This design was run with modified .lib files in place of the original ASAP7 PDK's. Gate delays, capacitances and power were changed (see the excerpt below), so these are not the results of the original ASAP7. The PDK's .lef, .gds and wire RC files are unchanged.

`config.mk`:
```
export PLATFORM = asap7
export DESIGN_NAME = ssd1306_spi_responder
export DESIGN_NICKNAME = d
export VERILOG_FILES = /design/src/rtl/ssd1306_spi_responder.sv
export SDC_FILE = /design/constraint.sdc
export NUM_CORES = 2
export LEC_CHECK = 0
export BC_NLDM_LIB_FILES = /design/modified/asap7sc7p5t_AO_RVT_FF_nldm_211120.lib /design/modified/asap7sc7p5t_INVBUF_RVT_FF_nldm_220122.lib /design/modified/asap7sc7p5t_OA_RVT_FF_nldm_211120.lib /design/modified/asap7sc7p5t_SIMPLE_RVT_FF_nldm_211120.lib /design/modified/asap7sc7p5t_SEQ_RVT_FF_nldm_220123.lib
export BUFFER_PORTS_ARGS = -buffer_cell BUFx3_ASAP7_75t_R
export CORE_MARGIN = 1
export CORE_UTILIZATION = 65
export CORNER = BC
export DETAILED_ROUTE_END_ITERATION = 12
export GPL_TIMING_DRIVEN = 1
export PLACE_DENSITY = 0.94
export RECOVER_POWER = 50
export SLEW_MARGIN = 25
export SYNTH_ARGS = -nofsm -noshare
export SYNTH_HDL_FRONTEND = slang
export SYNTH_SLANG_ARGS = --single-unit
```
`constraint.sdc`:
```
# times in ps, capacitances in fF
create_clock -name clock -period 575 [get_ports clock]
set_clock_uncertainty 15 [all_clocks]
set_input_delay 57.5 -clock clock [delete_from_list [all_inputs] [get_ports clock]]
set_output_delay 57.5 -clock clock [all_outputs]
set_load 3 [all_outputs]
```
`src/rtl/ssd1306_spi_responder.sv`:
```
// ssd1306_spi_responder
//
// Receive-only model of the SSD1306 end of an OLED SPI link. The serial
// stream is oversampled on the system clock: every pin goes through a
// 2-flop synchronizer, and a third flop on spi_clk detects its rising edge.
// Completed bytes are decoded. Command bytes (dc_n=0) drive a small
// OPCODE/ARG1/ARG2 FSM that updates the configuration registers. Data bytes
// (dc_n=1) are written into a GDDRAM mirror, and the SSD1306 address then
// auto-increments. Other logic can read the mirror through a registered,
// read-first port.
//
// Ports:
//   clock, reset          system clock, synchronous active-high reset
//   oled_spi_clk/_data    serial clock (rising-edge sampled, MSB first) / data
//   oled_dc_n             0 = command, 1 = data; sampled with bit 0
//   oled_reset_n          active-low display reset (configuration only)
//   oled_vdd, oled_vbat   active-low supplies; bytes are dropped while vdd=1
//   rd_addr / rd_data     {page, col} GDDRAM readback, one cycle latency
//   byte_strobe, rx_byte, rx_dc   one pulse and contents per accepted byte
//   display_on .. com_pins        decoded configuration
//   cur_page, cur_col             current write pointer
//   panel_active          display on, charge pump on, both supplies on
//   err_timeout           pulse when a partial byte is discarded
//
// Build option: define SSD_RX_FRAME_TIMEOUT_EN to discard a partial byte
// after TIMEOUT idle cycles. When it is undefined, a partial byte is held
// indefinitely and err_timeout is tied low.

module ssd1306_spi_responder #(
  parameter int  PAGES   = 4,
  parameter int  COLS    = 128,
  parameter int  TIMEOUT = 64,
  localparam int PW      = $clog2(PAGES),
  localparam int CW      = $clog2(COLS),
  localparam int AW      = PW + CW
) (
  input  logic          clock,
  input  logic          reset,
  input  logic          oled_spi_clk,
  input  logic          oled_spi_data,
  input  logic          oled_dc_n,
  input  logic          oled_reset_n,
  input  logic          oled_vdd,
  input  logic          oled_vbat,
  input  logic [AW-1:0] rd_addr,
  output logic [7:0]    rd_data,
  output logic          byte_strobe,
  output logic [7:0]    rx_byte,
  output logic          rx_dc,
  output logic          display_on,
  output logic          charge_pump,
  output logic          seg_remap,
  output logic          com_scan,
  output logic [7:0]    contrast,
  output logic [7:0]    precharge,
  output logic [7:0]    com_pins,
  output logic [PW-1:0] cur_page,
  output logic [CW-1:0] cur_col,
  output logic          panel_active,
  output logic          err_timeout
);

  typedef enum logic [1:0] {ST_OPCODE, ST_ARG1, ST_ARG2} state_t;

  // Synchronizers. The supplies reset to "off" so that nothing is accepted
  // before the pins have been sampled.
  logic [2:0] sclk_q;
  logic [1:0] sdat_q, sdc_q, srst_q, svdd_q, svbat_q;

  always_ff @(posedge clock) begin
    if (reset) begin
      sclk_q  <= '0;
      sdat_q  <= '0;
      sdc_q   <= '0;
      srst_q  <= '0;
      svdd_q  <= 2'b11;
      svbat_q <= 2'b11;
    end else begin
      sclk_q  <= {sclk_q[1:0], oled_spi_clk};
      sdat_q  <= {sdat_q[0], oled_spi_data};
      sdc_q   <= {sdc_q[0], oled_dc_n};
      srst_q  <= {srst_q[0], oled_reset_n};
      svdd_q  <= {svdd_q[0], oled_vdd};
      svbat_q <= {svbat_q[0], oled_vbat};
    end
  end

  logic spi_rise, dat_s, dc_s, rstn_s, vdd_s, vbat_s;
  assign spi_rise = sclk_q[1] & ~sclk_q[2];
  assign dat_s    = sdat_q[1];
  assign dc_s     = sdc_q[1];
  assign rstn_s   = srst_q[1];
  assign vdd_s    = svdd_q[1];
  assign vbat_s   = svbat_q[1];

  // Bit assembly: one edge after the rise is seen, the completed byte is
  // presented to the decoder as a single-cycle done_q.
  logic [2:0] bit_cnt_q;
  logic [6:0] shift_q;
  logic [7:0] shift_d;
  logic       done_q;
  logic [7:0] done_byte_q;
  logic       done_dc_q;

  assign shift_d = {shift_q, dat_s};

`ifdef SSD_RX_FRAME_TIMEOUT_EN
  localparam int TW = $clog2(TIMEOUT + 1);
  logic [TW-1:0] idle_q;
  logic          err_timeout_q;
  assign err_timeout = err_timeout_q;
`else
  assign err_timeout = 1'b0;
`endif

  always_ff @(posedge clock) begin
    if (reset || !rstn_s) begin
      bit_cnt_q     <= '0;
      shift_q       <= '0;
      done_q        <= 1'b0;
      done_byte_q   <= '0;
      done_dc_q     <= 1'b0;
`ifdef SSD_RX_FRAME_TIMEOUT_EN
      idle_q        <= '0;
      err_timeout_q <= 1'b0;
`endif
    end else begin
      done_q <= 1'b0;
      if (spi_rise) begin
        shift_q <= shift_d[6:0];
        if (bit_cnt_q == 3'd7) begin
          bit_cnt_q   <= '0;
          done_q      <= 1'b1;
          done_byte_q <= shift_d;
          done_dc_q   <= dc_s;
        end else begin
          bit_cnt_q <= bit_cnt_q + 3'd1;
        end
      end
`ifdef SSD_RX_FRAME_TIMEOUT_EN
      // A rise always wins over the timeout, so the idle count only expires
      // while no new bit is arriving.
      err_timeout_q <= 1'b0;
      if (spi_rise || bit_cnt_q == 3'd0) begin
        idle_q <= '0;
      end else if (idle_q == TW'(TIMEOUT - 1)) begin
        idle_q        <= '0;
        bit_cnt_q     <= '0;
        err_timeout_q <= 1'b1;
      end else begin
        idle_q <= idle_q + 1'b1;
      end
`endif
    end
  end

  // A byte is accepted only while the logic supply is on and the display is
  // out of reset.
  logic acc;
  assign acc = done_q & ~vdd_s & rstn_s;

  logic       byte_strobe_q;
  logic [7:0] rx_byte_q;
  logic       rx_dc_q;

  always_ff @(posedge clock) begin
    if (reset) begin
      byte_strobe_q <= 1'b0;
      rx_byte_q     <= '0;
      rx_dc_q       <= 1'b0;
    end else begin
      byte_strobe_q <= acc;
      if (acc) begin
        rx_byte_q <= done_byte_q;
        rx_dc_q   <= done_dc_q;
      end
    end
  end

  // Command decoder and address pointer
  state_t        state_q;
  logic [7:0]    op_q;
  logic [CW-1:0] pend_col_q;
  logic [PW-1:0] pend_page_q;
  logic          display_on_q, charge_pump_q, seg_remap_q, com_scan_q;
  logic [7:0]    contrast_q, precharge_q, com_pins_q;
  logic [1:0]    addr_mode_q;
  logic [PW-1:0] cur_page_q, page_start_q, page_end_q;
  logic [CW-1:0] cur_col_q, col_start_q, col_end_q;

  always_ff @(posedge clock) begin
    if (reset || !rstn_s) begin
      state_q       <= ST_OPCODE;
      op_q          <= '0;
      pend_col_q    <= '0;
      pend_page_q   <= '0;
      display_on_q  <= 1'b0;
      charge_pump_q <= 1'b0;
      seg_remap_q   <= 1'b0;
      com_scan_q    <= 1'b0;
      contrast_q    <= 8'h7F;
      precharge_q   <= 8'h22;
      com_pins_q    <= 8'h12;
      addr_mode_q   <= 2'b00;
      cur_page_q    <= '0;
      cur_col_q     <= '0;
      page_start_q  <= '0;
      page_end_q    <= PW'(PAGES - 1);
      col_start_q   <= '0;
      col_end_q     <= CW'(COLS - 1);
    end else if (acc) begin
      if (done_dc_q) begin
        // A data byte also cancels any half-received command.
        state_q <= ST_OPCODE;
        if (addr_mode_q == 2'b10) begin
          cur_col_q <= cur_col_q + 1'b1;
        end else if (cur_col_q == col_end_q) begin
          cur_col_q  <= col_start_q;
          cur_page_q <= (cur_page_q == page_end_q) ? page_start_q : cur_page_q + 1'b1;
        end else begin
          cur_col_q <= cur_col_q + 1'b1;
        end
      end else begin
        unique case (state_q)
          ST_OPCODE: begin
            op_q <= done_byte_q;
            casez (done_byte_q)
              8'hAE:        display_on_q <= 1'b0;
              8'hAF:        display_on_q <= 1'b1;
              8'hA0:        seg_remap_q  <= 1'b0;
              8'hA1:        seg_remap_q  <= 1'b1;
              8'hC0:        com_scan_q   <= 1'b0;
              8'hC8:        com_scan_q   <= 1'b1;
              8'b0000_????: cur_col_q[3:0] <= done_byte_q[3:0];
              8'b0001_????: cur_col_q  <= CW'({done_byte_q[3:0], cur_col_q[3:0]});
              8'b1011_0???: cur_page_q <= done_byte_q[PW-1:0];
              8'h81, 8'h8D, 8'hD9, 8'hDA,
              8'h20, 8'h21, 8'h22: state_q <= ST_ARG1;
              default: ;
            endcase
          end
          ST_ARG1: begin
            state_q <= ST_OPCODE;
            case (op_q)
              8'h81: contrast_q    <= done_byte_q;
              8'h8D: charge_pump_q <= done_byte_q[2];
              8'hD9: precharge_q   <= done_byte_q;
              8'hDA: com_pins_q    <= done_byte_q;
              8'h20: addr_mode_q   <= done_byte_q[1:0];
              8'h21: begin
                pend_col_q <= done_byte_q[CW-1:0];
                state_q    <= ST_ARG2;
              end
              8'h22: begin
                pend_page_q <= done_byte_q[PW-1:0];
                state_q     <= ST_ARG2;
              end
              default: ;
            endcase
          end
          default: begin
            // Range commands commit only when both arguments have arrived.
            state_q <= ST_OPCODE;
            if (op_q == 8'h21) begin
              col_start_q <= pend_col_q;
              col_end_q   <= done_byte_q[CW-1:0];
              cur_col_q   <= pend_col_q;
            end else begin
              page_start_q <= pend_page_q;
              page_end_q   <= done_byte_q[PW-1:0];
              cur_page_q   <= pend_page_q;
            end
          end
        endcase
      end
    end
  end

  // GDDRAM mirror: contents survive both resets. The read is read-first.
  logic [7:0] gddram [PAGES*COLS];
  logic [7:0] rd_data_q;
  logic       wr_en;
  assign wr_en = acc & done_dc_q;

  always_ff @(posedge clock) begin
    if (wr_en) gddram[{cur_page_q, cur_col_q}] <= done_byte_q;
  end

  always_ff @(posedge clock) begin
    if (reset) rd_data_q <= '0;
    else       rd_data_q <= gddram[rd_addr];
  end

  assign rd_data      = rd_data_q;
  assign byte_strobe  = byte_strobe_q;
  assign rx_byte      = rx_byte_q;
  assign rx_dc        = rx_dc_q;
  assign display_on   = display_on_q;
  assign charge_pump  = charge_pump_q;
  assign seg_remap    = seg_remap_q;
  assign com_scan     = com_scan_q;
  assign contrast     = contrast_q;
  assign precharge    = precharge_q;
  assign com_pins     = com_pins_q;
  assign cur_page     = cur_page_q;
  assign cur_col      = cur_col_q;
  assign panel_active = display_on_q & charge_pump_q & ~vbat_s & ~vdd_s;

endmodule

```
`asap7_excerpts/config.mk`:
```
# Excerpt of asap7/config.mk
# A value set with ?= is a default, which the design's own settings replace.
export DONT_USE_CELLS          = *x1p*_ASAP7* *xp*_ASAP7*
export DONT_USE_CELLS          += SDF* ICG*
export IO_PLACER_H             ?= M4
export IO_PLACER_V             ?= M5
export PLACE_DENSITY ?= 0.60
export MIN_ROUTING_LAYER       ?= M2
export MIN_CLK_ROUTING_LAYER   ?= M4
export MAX_ROUTING_LAYER       ?= M7
```
`asap7_excerpts/tech.lef`:
```
# Excerpt of asap7/lef/asap7_tech_1x_201209.lef
LAYER M2
  TYPE ROUTING ;
  DIRECTION HORIZONTAL ;
  WIDTH 0.018 ;
  PITCH 0.045 0.036 ;
END M2
LAYER M3
  TYPE ROUTING ;
  DIRECTION VERTICAL ;
  PITCH 0.036 ;
  WIDTH 0.018 ;
END M3
LAYER M4
  TYPE ROUTING ;
  DIRECTION HORIZONTAL ;
  PITCH 0.048 ;
  WIDTH 0.024 ;
END M4
LAYER M5
  TYPE ROUTING ;
  DIRECTION VERTICAL ;
  PITCH 0.048 ;
  WIDTH 0.024 ;
END M5
LAYER M6
  TYPE ROUTING ;
  DIRECTION HORIZONTAL ;
  PITCH 0.064 ;
  WIDTH 0.032 ;
END M6
LAYER M7
  TYPE ROUTING ;
  DIRECTION VERTICAL ;
  PITCH 0.064 ;
  WIDTH 0.032 ;
  TYPE ROUTING ;
  DIRECTION VERTICAL ;
END M7
# Excerpt of asap7/lef/asap7sc7p5t_28_R_1x_220121a.lef
SITE asap7sc7p5t
  CLASS CORE ;
  SIZE 0.054 BY 0.270 ;
END asap7sc7p5t
```
`asap7_excerpts/setRC.tcl`:
```
# Excerpt of asap7/setRC.tcl
# kohm/um and fF/um, for estimates until the routed wires are extracted.
set_layer_rc -layer M2 -resistance 4.62311E-02 -capacitance 1.84542E-01
set_layer_rc -layer M3 -resistance 3.63251E-02 -capacitance 1.53955E-01
set_layer_rc -layer M4 -resistance 2.03083E-02 -capacitance 1.89434E-01
set_layer_rc -layer M5 -resistance 1.93005E-02 -capacitance 1.71593E-01
set_layer_rc -layer M6 -resistance 1.18619E-02 -capacitance 1.76146E-01
set_layer_rc -layer M7 -resistance 1.25311E-02 -capacitance 1.47030E-01
set_wire_rc -signal -resistance 3.23151E-02 -capacitance 1.73323E-01
set_wire_rc -clock -resistance 5.13971E-02 -capacitance 1.44549E-01
```
`asap7_excerpts/modified/cells.lib`:
```
/* Modified .lib (not the original ASAP7 values) */
/* Excerpt of the modified library that the flow read. Cells: for some kinds of gate, the type with
   the most total area after synthesis. Some cells of the worst setup path after layout are
   included. Delay tables are given for some arcs of that path, cut to the rows and columns near its
   slews and loads. The other tables are samples, cut to their first index points. Units and nominal
   conditions, the same in each file, are given once. Other cells, attributes and tables are
   omitted. */
/* /design/modified/asap7sc7p5t_AO_RVT_FF_nldm_211120.lib (modified) */
library (asap7sc7p5t_AO_RVT_FF_nldm_211120) {
  delay_model : table_lookup;
  capacitive_load_unit (1,ff);
  leakage_power_unit : "1pW";
  time_unit : "1ps";
  voltage_unit : "1V";
  input_threshold_pct_fall : 50;
  input_threshold_pct_rise : 50;
  nom_voltage : 0.77;
  output_threshold_pct_fall : 50;
  output_threshold_pct_rise : 50;
  slew_lower_threshold_pct_fall : 10;
  slew_lower_threshold_pct_rise : 10;
  slew_upper_threshold_pct_fall : 90;
  slew_upper_threshold_pct_rise : 90;
  lu_table_template (delay_template_7x7_x1) {
    variable_1 : input_net_transition;
    variable_2 : total_output_net_capacitance;
  }
  cell (AOI21x1_ASAP7_75t_R) {
    area : 0.11664;
    leakage_power () {
      value : 139.771;
    }
    pin (Y) {
      direction : output;
      function : "(!A1 * !B) + (!A2 * !B)";
      timing () {
        related_pin : "A1";
        timing_sense : negative_unate;
        timing_type : combinational;
        cell_rise (delay_template_7x7_x1) {
          index_1 ("5, 10");
          index_2 ("0.36, 0.72");
          values ( \
            "4.53579, 5.32332", \
            "5.25035, 6.12584" \
          );
        }
      }
    }
    pin (A1) {
      direction : input;
      capacitance : 0.843057;
    }
    pin (A2) {
      direction : input;
      capacitance : 0.741044;
    }
    pin (B) {
      direction : input;
      capacitance : 0.844302;
    }
  }
}
/* /design/modified/asap7sc7p5t_INVBUF_RVT_FF_nldm_220122.lib (modified) */
library (asap7sc7p5t_INVBUF_RVT_FF_nldm_211120) {
  lu_table_template (delay_template_7x7_x1) {
    variable_1 : input_net_transition;
    variable_2 : total_output_net_capacitance;
  }
  cell (BUFx2_ASAP7_75t_R) {
    area : 0.0729;
    leakage_power () {
      value : 147.864;
    }
    pin (Y) {
      direction : output;
      function : "A";
      timing () {
        related_pin : "A";
        timing_sense : positive_unate;
        timing_type : combinational;
        cell_fall (delay_template_7x7_x1) {
          index_1 ("160, 320");
          index_2 ("11.52, 23.04, 46.08");
          values ( \
            "33.5308, 42.0277, 58.8416", \
            "42.6597, 51.2925, 68.161" \
          );
        }
      }
    }
    pin (A) {
      direction : input;
      capacitance : 0.4097;
    }
  }
  cell (INVx1_ASAP7_75t_R) {
    area : 0.04374;
    leakage_power () {
      value : 47.2935;
    }
    pin (Y) {
      direction : output;
      function : "!A";
      timing () {
        related_pin : "A";
        timing_sense : negative_unate;
        timing_type : combinational;
        cell_fall (delay_template_7x7_x1) {
          index_1 ("80, 160, 320");
          index_2 ("23.04, 46.08");
          values ( \
            "69.7015, 116.29", \
            "91.0464, 138.603", \
            "119.294, 180.459" \
          );
        }
      }
    }
    pin (A) {
      direction : input;
      capacitance : 0.55381;
    }
  }
}
/* /design/modified/asap7sc7p5t_OA_RVT_FF_nldm_211120.lib (modified) */
library (asap7sc7p5t_OA_RVT_FF_nldm_211120) {
  lu_table_template (delay_template_7x7_x1) {
    variable_1 : input_net_transition;
    variable_2 : total_output_net_capacitance;
  }
  power_lut_template (power_template_7x7_x1) {
    variable_1 : input_transition_time;
    variable_2 : total_output_net_capacitance;
  }
  cell (OA21x2_ASAP7_75t_R) {
    area : 0.10206;
    leakage_power () {
      value : 203.636;
    }
    pin (Y) {
      direction : output;
      function : "(A1 * B) + (A2 * B)";
      timing () {
        related_pin : "A1";
        timing_sense : positive_unate;
        timing_type : combinational;
        cell_fall (delay_template_7x7_x1) {
          index_1 ("80, 160");
          index_2 ("1.44, 2.88");
          values ( \
            "22.6283, 24.7269", \
            "28.6599, 30.9252" \
          );
        }
      }
      internal_power () {
        related_pin : "B";
        when : "(!A1 * A2)";
        rise_power (power_template_7x7_x1) {
          index_1 ("5, 10");
          index_2 ("1.44, 2.88");
          values ( \
            "0.260898, 0.272972", \
            "0.253809, 0.265081" \
          );
        }
      }
    }
    pin (A1) {
      direction : input;
      capacitance : 0.500869;
    }
    pin (A2) {
      direction : input;
      capacitance : 0.525277;
    }
    pin (B) {
      direction : input;
      capacitance : 0.51542;
    }
  }
}
/* /design/modified/asap7sc7p5t_SIMPLE_RVT_FF_nldm_211120.lib (modified) */
library (asap7sc7p5t_SIMPLE_RVT_FF_nldm_250407) {
  lu_table_template (delay_template_7x7) {
    variable_1 : input_net_transition;
    variable_2 : total_output_net_capacitance;
  }
  power_lut_template (power_template_7x7) {
    variable_1 : input_transition_time;
    variable_2 : total_output_net_capacitance;
  }
  cell (AND2x2_ASAP7_75t_R) {
    area : 0.08748;
    cell_leakage_power : 133.429;
    leakage_power () {
      value : 133.429;
    }
    pin (Y) {
      direction : output;
      function : "(A * B)";
      timing () {
        related_pin : "A";
        timing_sense : positive_unate;
        timing_type : combinational;
        cell_rise (delay_template_7x7) {
          index_1 ("5, 10");
          index_2 ("1.44, 2.88");
          values ( \
            "15.2462, 17.8568", \
            "16.2638, 18.8719" \
          );
        }
      }
    }
    pin (A) {
      direction : input;
      capacitance : 0.486353;
    }
    pin (B) {
      direction : input;
      capacitance : 0.496229;
    }
  }
  cell (NAND2x1_ASAP7_75t_R) {
    area : 0.08748;
    cell_leakage_power : 143.855;
    leakage_power () {
      value : 143.855;
    }
    pin (Y) {
      direction : output;
      function : "(!A) + (!B)";
      timing () {
        related_pin : "A";
        timing_sense : negative_unate;
        timing_type : combinational;
        cell_rise (delay_template_7x7) {
          index_1 ("5, 10");
          index_2 ("0.72, 1.44");
          values ( \
            "4.65296, 5.85432", \
            "5.63639, 6.84492" \
          );
        }
      }
      internal_power () {
        related_pin : "B";
        rise_power (power_template_7x7) {
          index_1 ("5, 10, 20");
          index_2 ("0.72, 1.44, 2.88");
          values ( \
            "0.282301, 0.308647, 0.332752", \
            "0.257475, 0.280333, 0.306919", \
            "0.248699, 0.262373, 0.280718" \
          );
        }
      }
    }
    pin (A) {
      direction : input;
      capacitance : 0.733706;
    }
    pin (B) {
      direction : input;
      capacitance : 0.734774;
    }
  }
  cell (NOR2x1_ASAP7_75t_R) {
    area : 0.08748;
    cell_leakage_power : 72.4792;
    leakage_power () {
      value : 72.4792;
    }
    pin (Y) {
      direction : output;
      function : "(!A * !B)";
      timing () {
        related_pin : "A";
        timing_sense : negative_unate;
        timing_type : combinational;
        cell_rise (delay_template_7x7) {
          index_1 ("5, 10");
          index_2 ("0.72, 1.44");
          values ( \
            "6.0407, 7.72253", \
            "7.12574, 8.86125" \
          );
        }
      }
    }
    pin (A) {
      direction : input;
      capacitance : 0.882446;
    }
    pin (B) {
      direction : input;
      capacitance : 0.894394;
    }
  }
  cell (OR2x2_ASAP7_75t_R) {
    area : 0.08748;
    cell_leakage_power : 111.071;
    leakage_power () {
      value : 111.071;
    }
    pin (Y) {
      direction : output;
      function : "(A) + (B)";
      timing () {
        related_pin : "A";
        timing_sense : positive_unate;
        timing_type : combinational;
        cell_rise (delay_template_7x7) {
          index_1 ("5, 10, 20");
          index_2 ("1.44, 2.88");
          values ( \
            "8.71306, 10.1498", \
            "9.66508, 11.0981", \
            "11.4594, 12.8924" \
          );
        }
      }
    }
    pin (A) {
      direction : input;
      capacitance : 0.597084;
    }
    pin (B) {
      direction : input;
      capacitance : 0.594924;
    }
  }
  cell (TIELOx1_ASAP7_75t_R) {
    area : 0.04374;
    cell_leakage_power : 1.56968;
    leakage_power () {
      value : 1.56968;
    }
    pin (L) {
      direction : output;
      function : "0";
    }
  }
  cell (XNOR2x2_ASAP7_75t_R) {
    area : 0.16038;
    cell_leakage_power : 245.44;
    leakage_power () {
      value : 245.44;
    }
    pin (Y) {
      direction : output;
      function : "(A * B) + (!A * !B)";
      timing () {
        related_pin : "A";
        timing_sense : non_unate;
        timing_type : combinational;
        cell_rise (delay_template_7x7) {
          index_1 ("5, 10, 20");
          index_2 ("1.44, 2.88, 5.76");
          values ( \
            "15.5515, 17.252, 20.3051", \
            "16.418, 18.1226, 21.1727", \
            "17.9347, 19.6371, 22.695" \
          );
        }
      }
    }
    pin (A) {
      direction : input;
      capacitance : 0.725101;
    }
    pin (B) {
      direction : input;
      capacitance : 0.679608;
    }
  }
}
/* /design/modified/asap7sc7p5t_SEQ_RVT_FF_nldm_220123.lib (modified) */
library (asap7sc7p5t_SEQ_RVT_FF_nldm_220123) {
  lu_table_template (delay_template_7x7) {
    variable_1 : input_net_transition;
    variable_2 : total_output_net_capacitance;
  }
  power_lut_template (passive_power_template_7x1) {
    variable_1 : input_transition_time;
  }
  cell (DFFHQNx1_ASAP7_75t_R) {
    area : 0.2916;
    leakage_power () {
      value : 182.345;
    }
    pin (QN) {
      direction : output;
      function : "IQN";
      timing () {
        related_pin : "CLK";
        timing_sense : non_unate;
        timing_type : rising_edge;
        cell_rise (delay_template_7x7) {
          index_1 ("5, 10, 20");
          index_2 ("23.04, 46.08");
          values ( \
            "58.8085, 94.9872", \
            "59.7453, 95.9178", \
            "61.29, 97.4682" \
          );
        }
      }
    }
    pin (CLK) {
      direction : input;
      capacitance : 0.459369;
      internal_power () {
        when : "(!D * !QN)";
        fall_power (passive_power_template_7x1) {
          index_1 ("5, 10, 20");
          values ( \
            "0.481759, 0.47787, 0.474409" \
          );
        }
      }
    }
    pin (D) {
      direction : input;
      capacitance : 0.546788;
    }
    ff (IQN,IQNN) {
      clocked_on : "CLK";
      next_state : "!D";
    }
  }
}
```
The following results are with the modified .lib, not the original.
* Yosys cells after proc, flatten, opt, wreduce, memory -nomap -nowiden *
Memory sizes are Yosys's and may differ from the RTL's. A register that Yosys moved wholly into a read port is not among the register bits.
Index checks and enable logic that the tools add are counted.

storage, ports and cells
  register bits after elaboration = 119
  bits in writable memories = 4096
  output and inout port bits = 57
  memories kept = 1

memory list
  name    words  bits a word  rd ports  clocked after Yosys merged registers in  write ports  RTL line  text
  gddram  512    8            1         1                                        1            280       logic [7:0] gddram [PAGES*COLS];

operators by class
  add/sub/neg operators = 3
  equality and inequality tests = 35
  muxes and demuxes = 25
  bitwise logic cells = 14
  reductions and logical operators = 30

operator list
  operator                                       number
  == test 8 bit, second input constant           14
  AND reduction 4 bit                            14
  == test 8 x 6 -> 1 bit, second input constant  6
  2-to-1 mux 7 bit                               4
  2-to-1 mux 2 bit                               9
  != test 3 x 2 -> 1 bit, second input constant  5
  case mux 7 bit (2 select lines)                1
  case mux 2 bit (2 select lines)                2
  adder 7 x 1 -> 7 bit, second input constant    1
  AND 1 bit                                      7
  == test 7 bit                                  1
  NOT 1 bit                                      7
  OR reduction 7 bit                             1
  2-to-1 mux 3 bit                               2
  case mux 1 bit (2 select lines)                3
  AND reduction 6 bit                            1
  nonzero test 2 bit                             3
  OR reduction 2 bit                             3
  == test 5 bit, second input constant           1
  == test 4 x 1 -> 1 bit, second input constant  1
  zero test 4 bit                                1
  2-to-1 mux 4 bit                               1
  != test 2 bit, second input constant           2
  AND reduction 2 bit                            2
  13 further kinds                               15

* Logic depth before layout (Yosys ltp) *
  depth in word-level cells = 6
  gate-level depth with buffers = 14

* Worst setup path before layout *
OpenSTA, ideal clock, no wires.

  path kind = in2reg
  from = input rd_addr[0]
  to = register rd_data_q[4], in the netlist rd_data[4], read port of gddram
  setup time = 9.0 ps
  arrival = 204.9 ps
  path slack = 346.2 ps
  stages = 12
  path buffers = 4
  cell sequence = BUFx6f BUFx12f BUFx3 BUFx3 AND2x2 AO21x1 AO21x1 OA221x2 OR3x1 AO222x2 AOI22x1 AO211x2

RTL lines
  what         RTL line  text
  from (decl)  45        input logic [AW-1:0] rd_addr,
  to (decl)    281       logic [7:0] rd_data_q;

* Worst setup path after layout *
  from = register done_byte_q[6]
  to = memory gddram[15][6]

RTL lines
  what                    RTL line  text
  from (decl)             102       logic [7:0] done_byte_q;
  from (signal assigned)  134       done_byte_q <= shift_d;
  to (decl)               280

Straight into the memory's write port.

* Cells and area after synthesis, for the excerpt's cell types *
instances and area
  cell                           number  area (µm²)
  DFFHQNx1                       4223    1231.427
  OA21x2                         4231    431.816
  NAND2x1                        4218    368.991
  AOI21x1                        1427    166.445
  BUFx2                          2207    160.890
  INVx1                          1187    51.919
  OR2x2                          518     45.315
  AND2x2                         403     35.254
  NOR2x1                         116     10.148
  XNOR2x2                        8       1.283
  TIELOx1                        1       0.044
  types not in the excerpt (35)  3953    454.867
  all cells                      22492   2958.399

* Slew, load and delay along the final worst setup path *
Extracted parasitics: loads include the wires, and delays are computed at the effective capacitance, not at the whole load.

start of the path
  path kind = reg2reg
  launch clock arrival = 67.7 ps

arc by arc
  cell      timing arc  edges       wire delay to the input (ps)  slew at the input (ps)  fanout  load capacitance (fF)  cell delay (ps)  arrival at the output (ps)
  DFFHQNx1  CLK->QN     rise->rise  0.0                           9.1                     65      87.37                  135.0            202.7
  INVx1     A->Y        rise->fall  9.3                           348.1                   45      56.22                  195.1            407.1
  BUFx2     A->Y        fall->fall  42.7                          368.6                   35      41.74                  54.7             504.6
  OA21x2    A1->Y       fall->fall  31.1                          119.2                   1       0.63                   24.4             560.0

end of the path
  arrival = 560.0 ps
  required time = 622.9 ps
  path slack = 62.9 ps

The following results are with the modified .lib, not the original.
==> qor.csv <==
metric,value,unit
route.detailed.drc,0,
dr.pass1.iters,8,
postSynthAreaPerCell,0.132,sq um
switchingPower,4420,uW
wl,81900,um
reg2reg_depth,3,
timing.rr.start,done_byte_q[6],
dp_cells,21300,
p_clk_share,50.3,%
drt_first_iter_violations,6899,
cts_resized,0,
synth_area,2960,sq um
violations,"capacitance limit, slew limit",
clk_pin_slew,14,ps
grt_overflow_total,0,
wl_per_cell,3.76,um
slew_viol_final,528,
synth-seq-area-share,41.6,%
swShare,25.7,%
crit_required,623,ps
final_cells,21800,
clock-sinks,4223,
tritoncts,done,
dieWidth,69.5,um
syn_inst,22500,
cts_setup_buffers,0,
relSlewSlack,-102,%
maxCapViolCount,15,
grt_max_degree,138,
fp.dieH,69.5,um
cts_made_buffers,245,
pwr-share-seq,42.9,%
routabilityCongestion,0.641,
run_status,finished with violations,
drive_above_1_share,36.9,%
hold_path.class,register to register,
clock_latency,72,ps
start_kind,register,
n_antenna_cell,0,
ys_seq_elements,4223,
crit_type,register to register,
ctsHtreeMaxLevel,4,
finalCritPeriodShare,89.1,%
synthesis.nets,22500,
r2r_setup_slack,63,ps
postCtsHoldBufs,42,
numPortBuffers,72,
min_to,sclk_q[1],
cts_root_buffer,BUFx16f,
core_area,4530,sq um
internal-power,12700,uW
synth_cell_type_count,46,
reg2reg_to,gddram[15][6],
layout_min_cycle_time,512,ps
setup_viol,0,
grt_pass1_vias,185000,
crit_fanout,65,
power.density,5750,nW/um^2
synth_top_area_share,41.6,%
worstSetupEndpointType,register,
combPwrFrac,6.9,%
layout.nets,20800,
yosys.area.top_type,DFFHQNx1,
rsz0062_at_grt,no,
p_leak,3.51,uW
hold_ws,2.99,ps
vias_per_cell,9.92,
io_pins,74,
yosys_warnings,1,
min_path_cells,1,
netlist_top_cells_area,"DFFHQNx1 42%, OA21x2 15%, NAND2x1 12%",
cts_buffer_depth,4,
vias,216000,
dieArea,4830,sq um
hold_viol_final,0,
worst_slew_pin_slew,647,ps
area_delta_synth_final,0.994,%
n_fill_cell,18900,
ant_nets,0,
row_count,249,
peakVddDrop,0.00402,V
finalSetupTns,0,ps
start_util,65.3,%
track_usage,19.4,%
hpwl,48200,um
crit_arrival,560,ps
min-delay-start,sclk_q[0],
grt_pass1_wl,116000,um
max_freq,1950,MHz
==> worst max-delay path, stage by stage, from the launching register on <==
cell      delay, ps
DFFHQNx1        135
INVx1           195
BUFx2            55
OA21x2           24
==> kinds of logic after synthesis <==
group / Yosys count / synth area share [%]
buf+inv: 3548 / 7.70
flops: 4223 / 41.6
compound gates: 8809 / 33.0
other cells: 1 / 0.00148
xor+xnor: 11 / 0.0596
simple gates: 5900 / 17.6
==> stage by stage <==
| step | total power (uW) | utilization (%) | instance area (sq um) | worst slack, ps |
|---|---|---|---|---|
| 3_5_place_dp | 8660 | 62.8 | 2850 | 161 |
| 4_1_cts | 17000 | 66.0 | 2990 | 232 |
| 2_1_floorplan | 8430 | - | 2960 | 346 |
| 6_report | 17200 | 65.9 | 2990 | 62.9 |
| 3_3_place_gp | 8660 | 62.8 | 2840 | 133 |
| 5_1_grt | 17300 | 65.9 | 2990 | 73.3 |
==> per-layer routing <==
| metal | vias up | track usage (%) | routed length [um] |
|---|---|---|---|
| M7 | - | 0.194 | 114 |
| M6 | 24 | 0.0945 | 242 |
| M5 | 199 | 5.61 | 3910 |
| M4 | 2797 | 9.63 | 17900 |
| M3 | 24100 | 38.4 | 38300 |
| M2 | 116000 | 41.5 | 21400 |
| M1 | 73200 | - | - |
==> cell usage after synthesis, drive strengths merged <==
master	n
AO32	37
XOR2	3
OR4	194
OA221	39
NAND3	4
AND5	4
OAI21	236
AO222	7
OA222	12
NAND2	4218
OA31	2
NOR3	2
AOI221	2
AO33	90
AO22	2
DFFHQN	4223
AOI22	3
AO211	9
XNOR2	8
BUF	2358
OA211	1389
OR5	20
AND2	407
OR2	518
AND4	19
AND3	343
AO21	790
INV	1190
AO221	96
AOI211	289
AOI21	1427
NOR2	116
OAI22	12
TIELO	1
OA33	118
OA21	4231
OR3	55
OA22	14
AO31	4
==> power by group through the flow <==
| stage | registers, uW | clock network (uW) | logic, uW |
|---|---|---|---|
| after CTS | 7390 | 8510 | 1120 |
| after floorplan | 7550 | 0 | 883 |
| final | 7360 | 8630 | 1180 |
| after detailed placement | 7550 | 0 | 1110 |
| after global routing | 7340 | 8810 | 1170 |
| after global placement | 7550 | 0 | 1110 |
==> cell usage in the layout, fill, tap and decap left out, types with 289 or more instances in the layout <==
cell type | synthesis | routed
NAND2x1 | 4218 | 4217
OA211x2 | 1389 | 1389
AO21x1 | 790 | 790
INVx1 | 1187 | 1184
AND2x2 | 403 | 402
OR2x2 | 518 | 518
AOI21x1 | 1427 | 1427
OA21x2 | 4231 | 4231
AND3x1 | 343 | 343
AOI211x1 | 289 | 289
DFFHQNx1 | 4223 | 4220
==> final cells by class <==
| cell class | count | area [sq um] | area share (%) |
|---|---|---|---|
| well taps | 749 | 21.8 | 0.731 |
| tie cells | 1 | 0.0437 | 0.00146 |
| repair buffers | 431 | 42.9 | 1.44 |
| clock inverters | 75 | 9.54 | 0.319 |
| multi-input cells | 14700 | 1500 | 50.2 |
| flip-flops and latches | 4223 | 1230 | 41.2 |
| clock buffers | 376 | 130 | 4.35 |
| inverters | 1190 | 52.4 | 1.75 |
==> worst max-delay path by stage <==
stage                         from              to  slack [ps]  depth (start not counted)
floorplan               rd_addr[0]      rd_data[4]         346                         12
CTS                      svdd_q[1]  gddram[210][4]         232                          7
global placement        rd_addr[0]      rd_data[2]         133                         10
global route        done_byte_q[6]   gddram[15][6]          73                          3
detailed placement      rd_addr[0]      rd_data[2]         161                         11
finish              done_byte_q[6]   gddram[15][6]          63                          3
==> sequential cells by signal, indices dropped and copies added, names as in the netlist, 8 cells and up <==
name	flops
com_pins	8
op_q	8
rd_data	8
rx_byte	8
contrast	8
done_byte_q	8
precharge	8
gddram	4096
No activity file was read; power rests on OpenSTA's default activity.
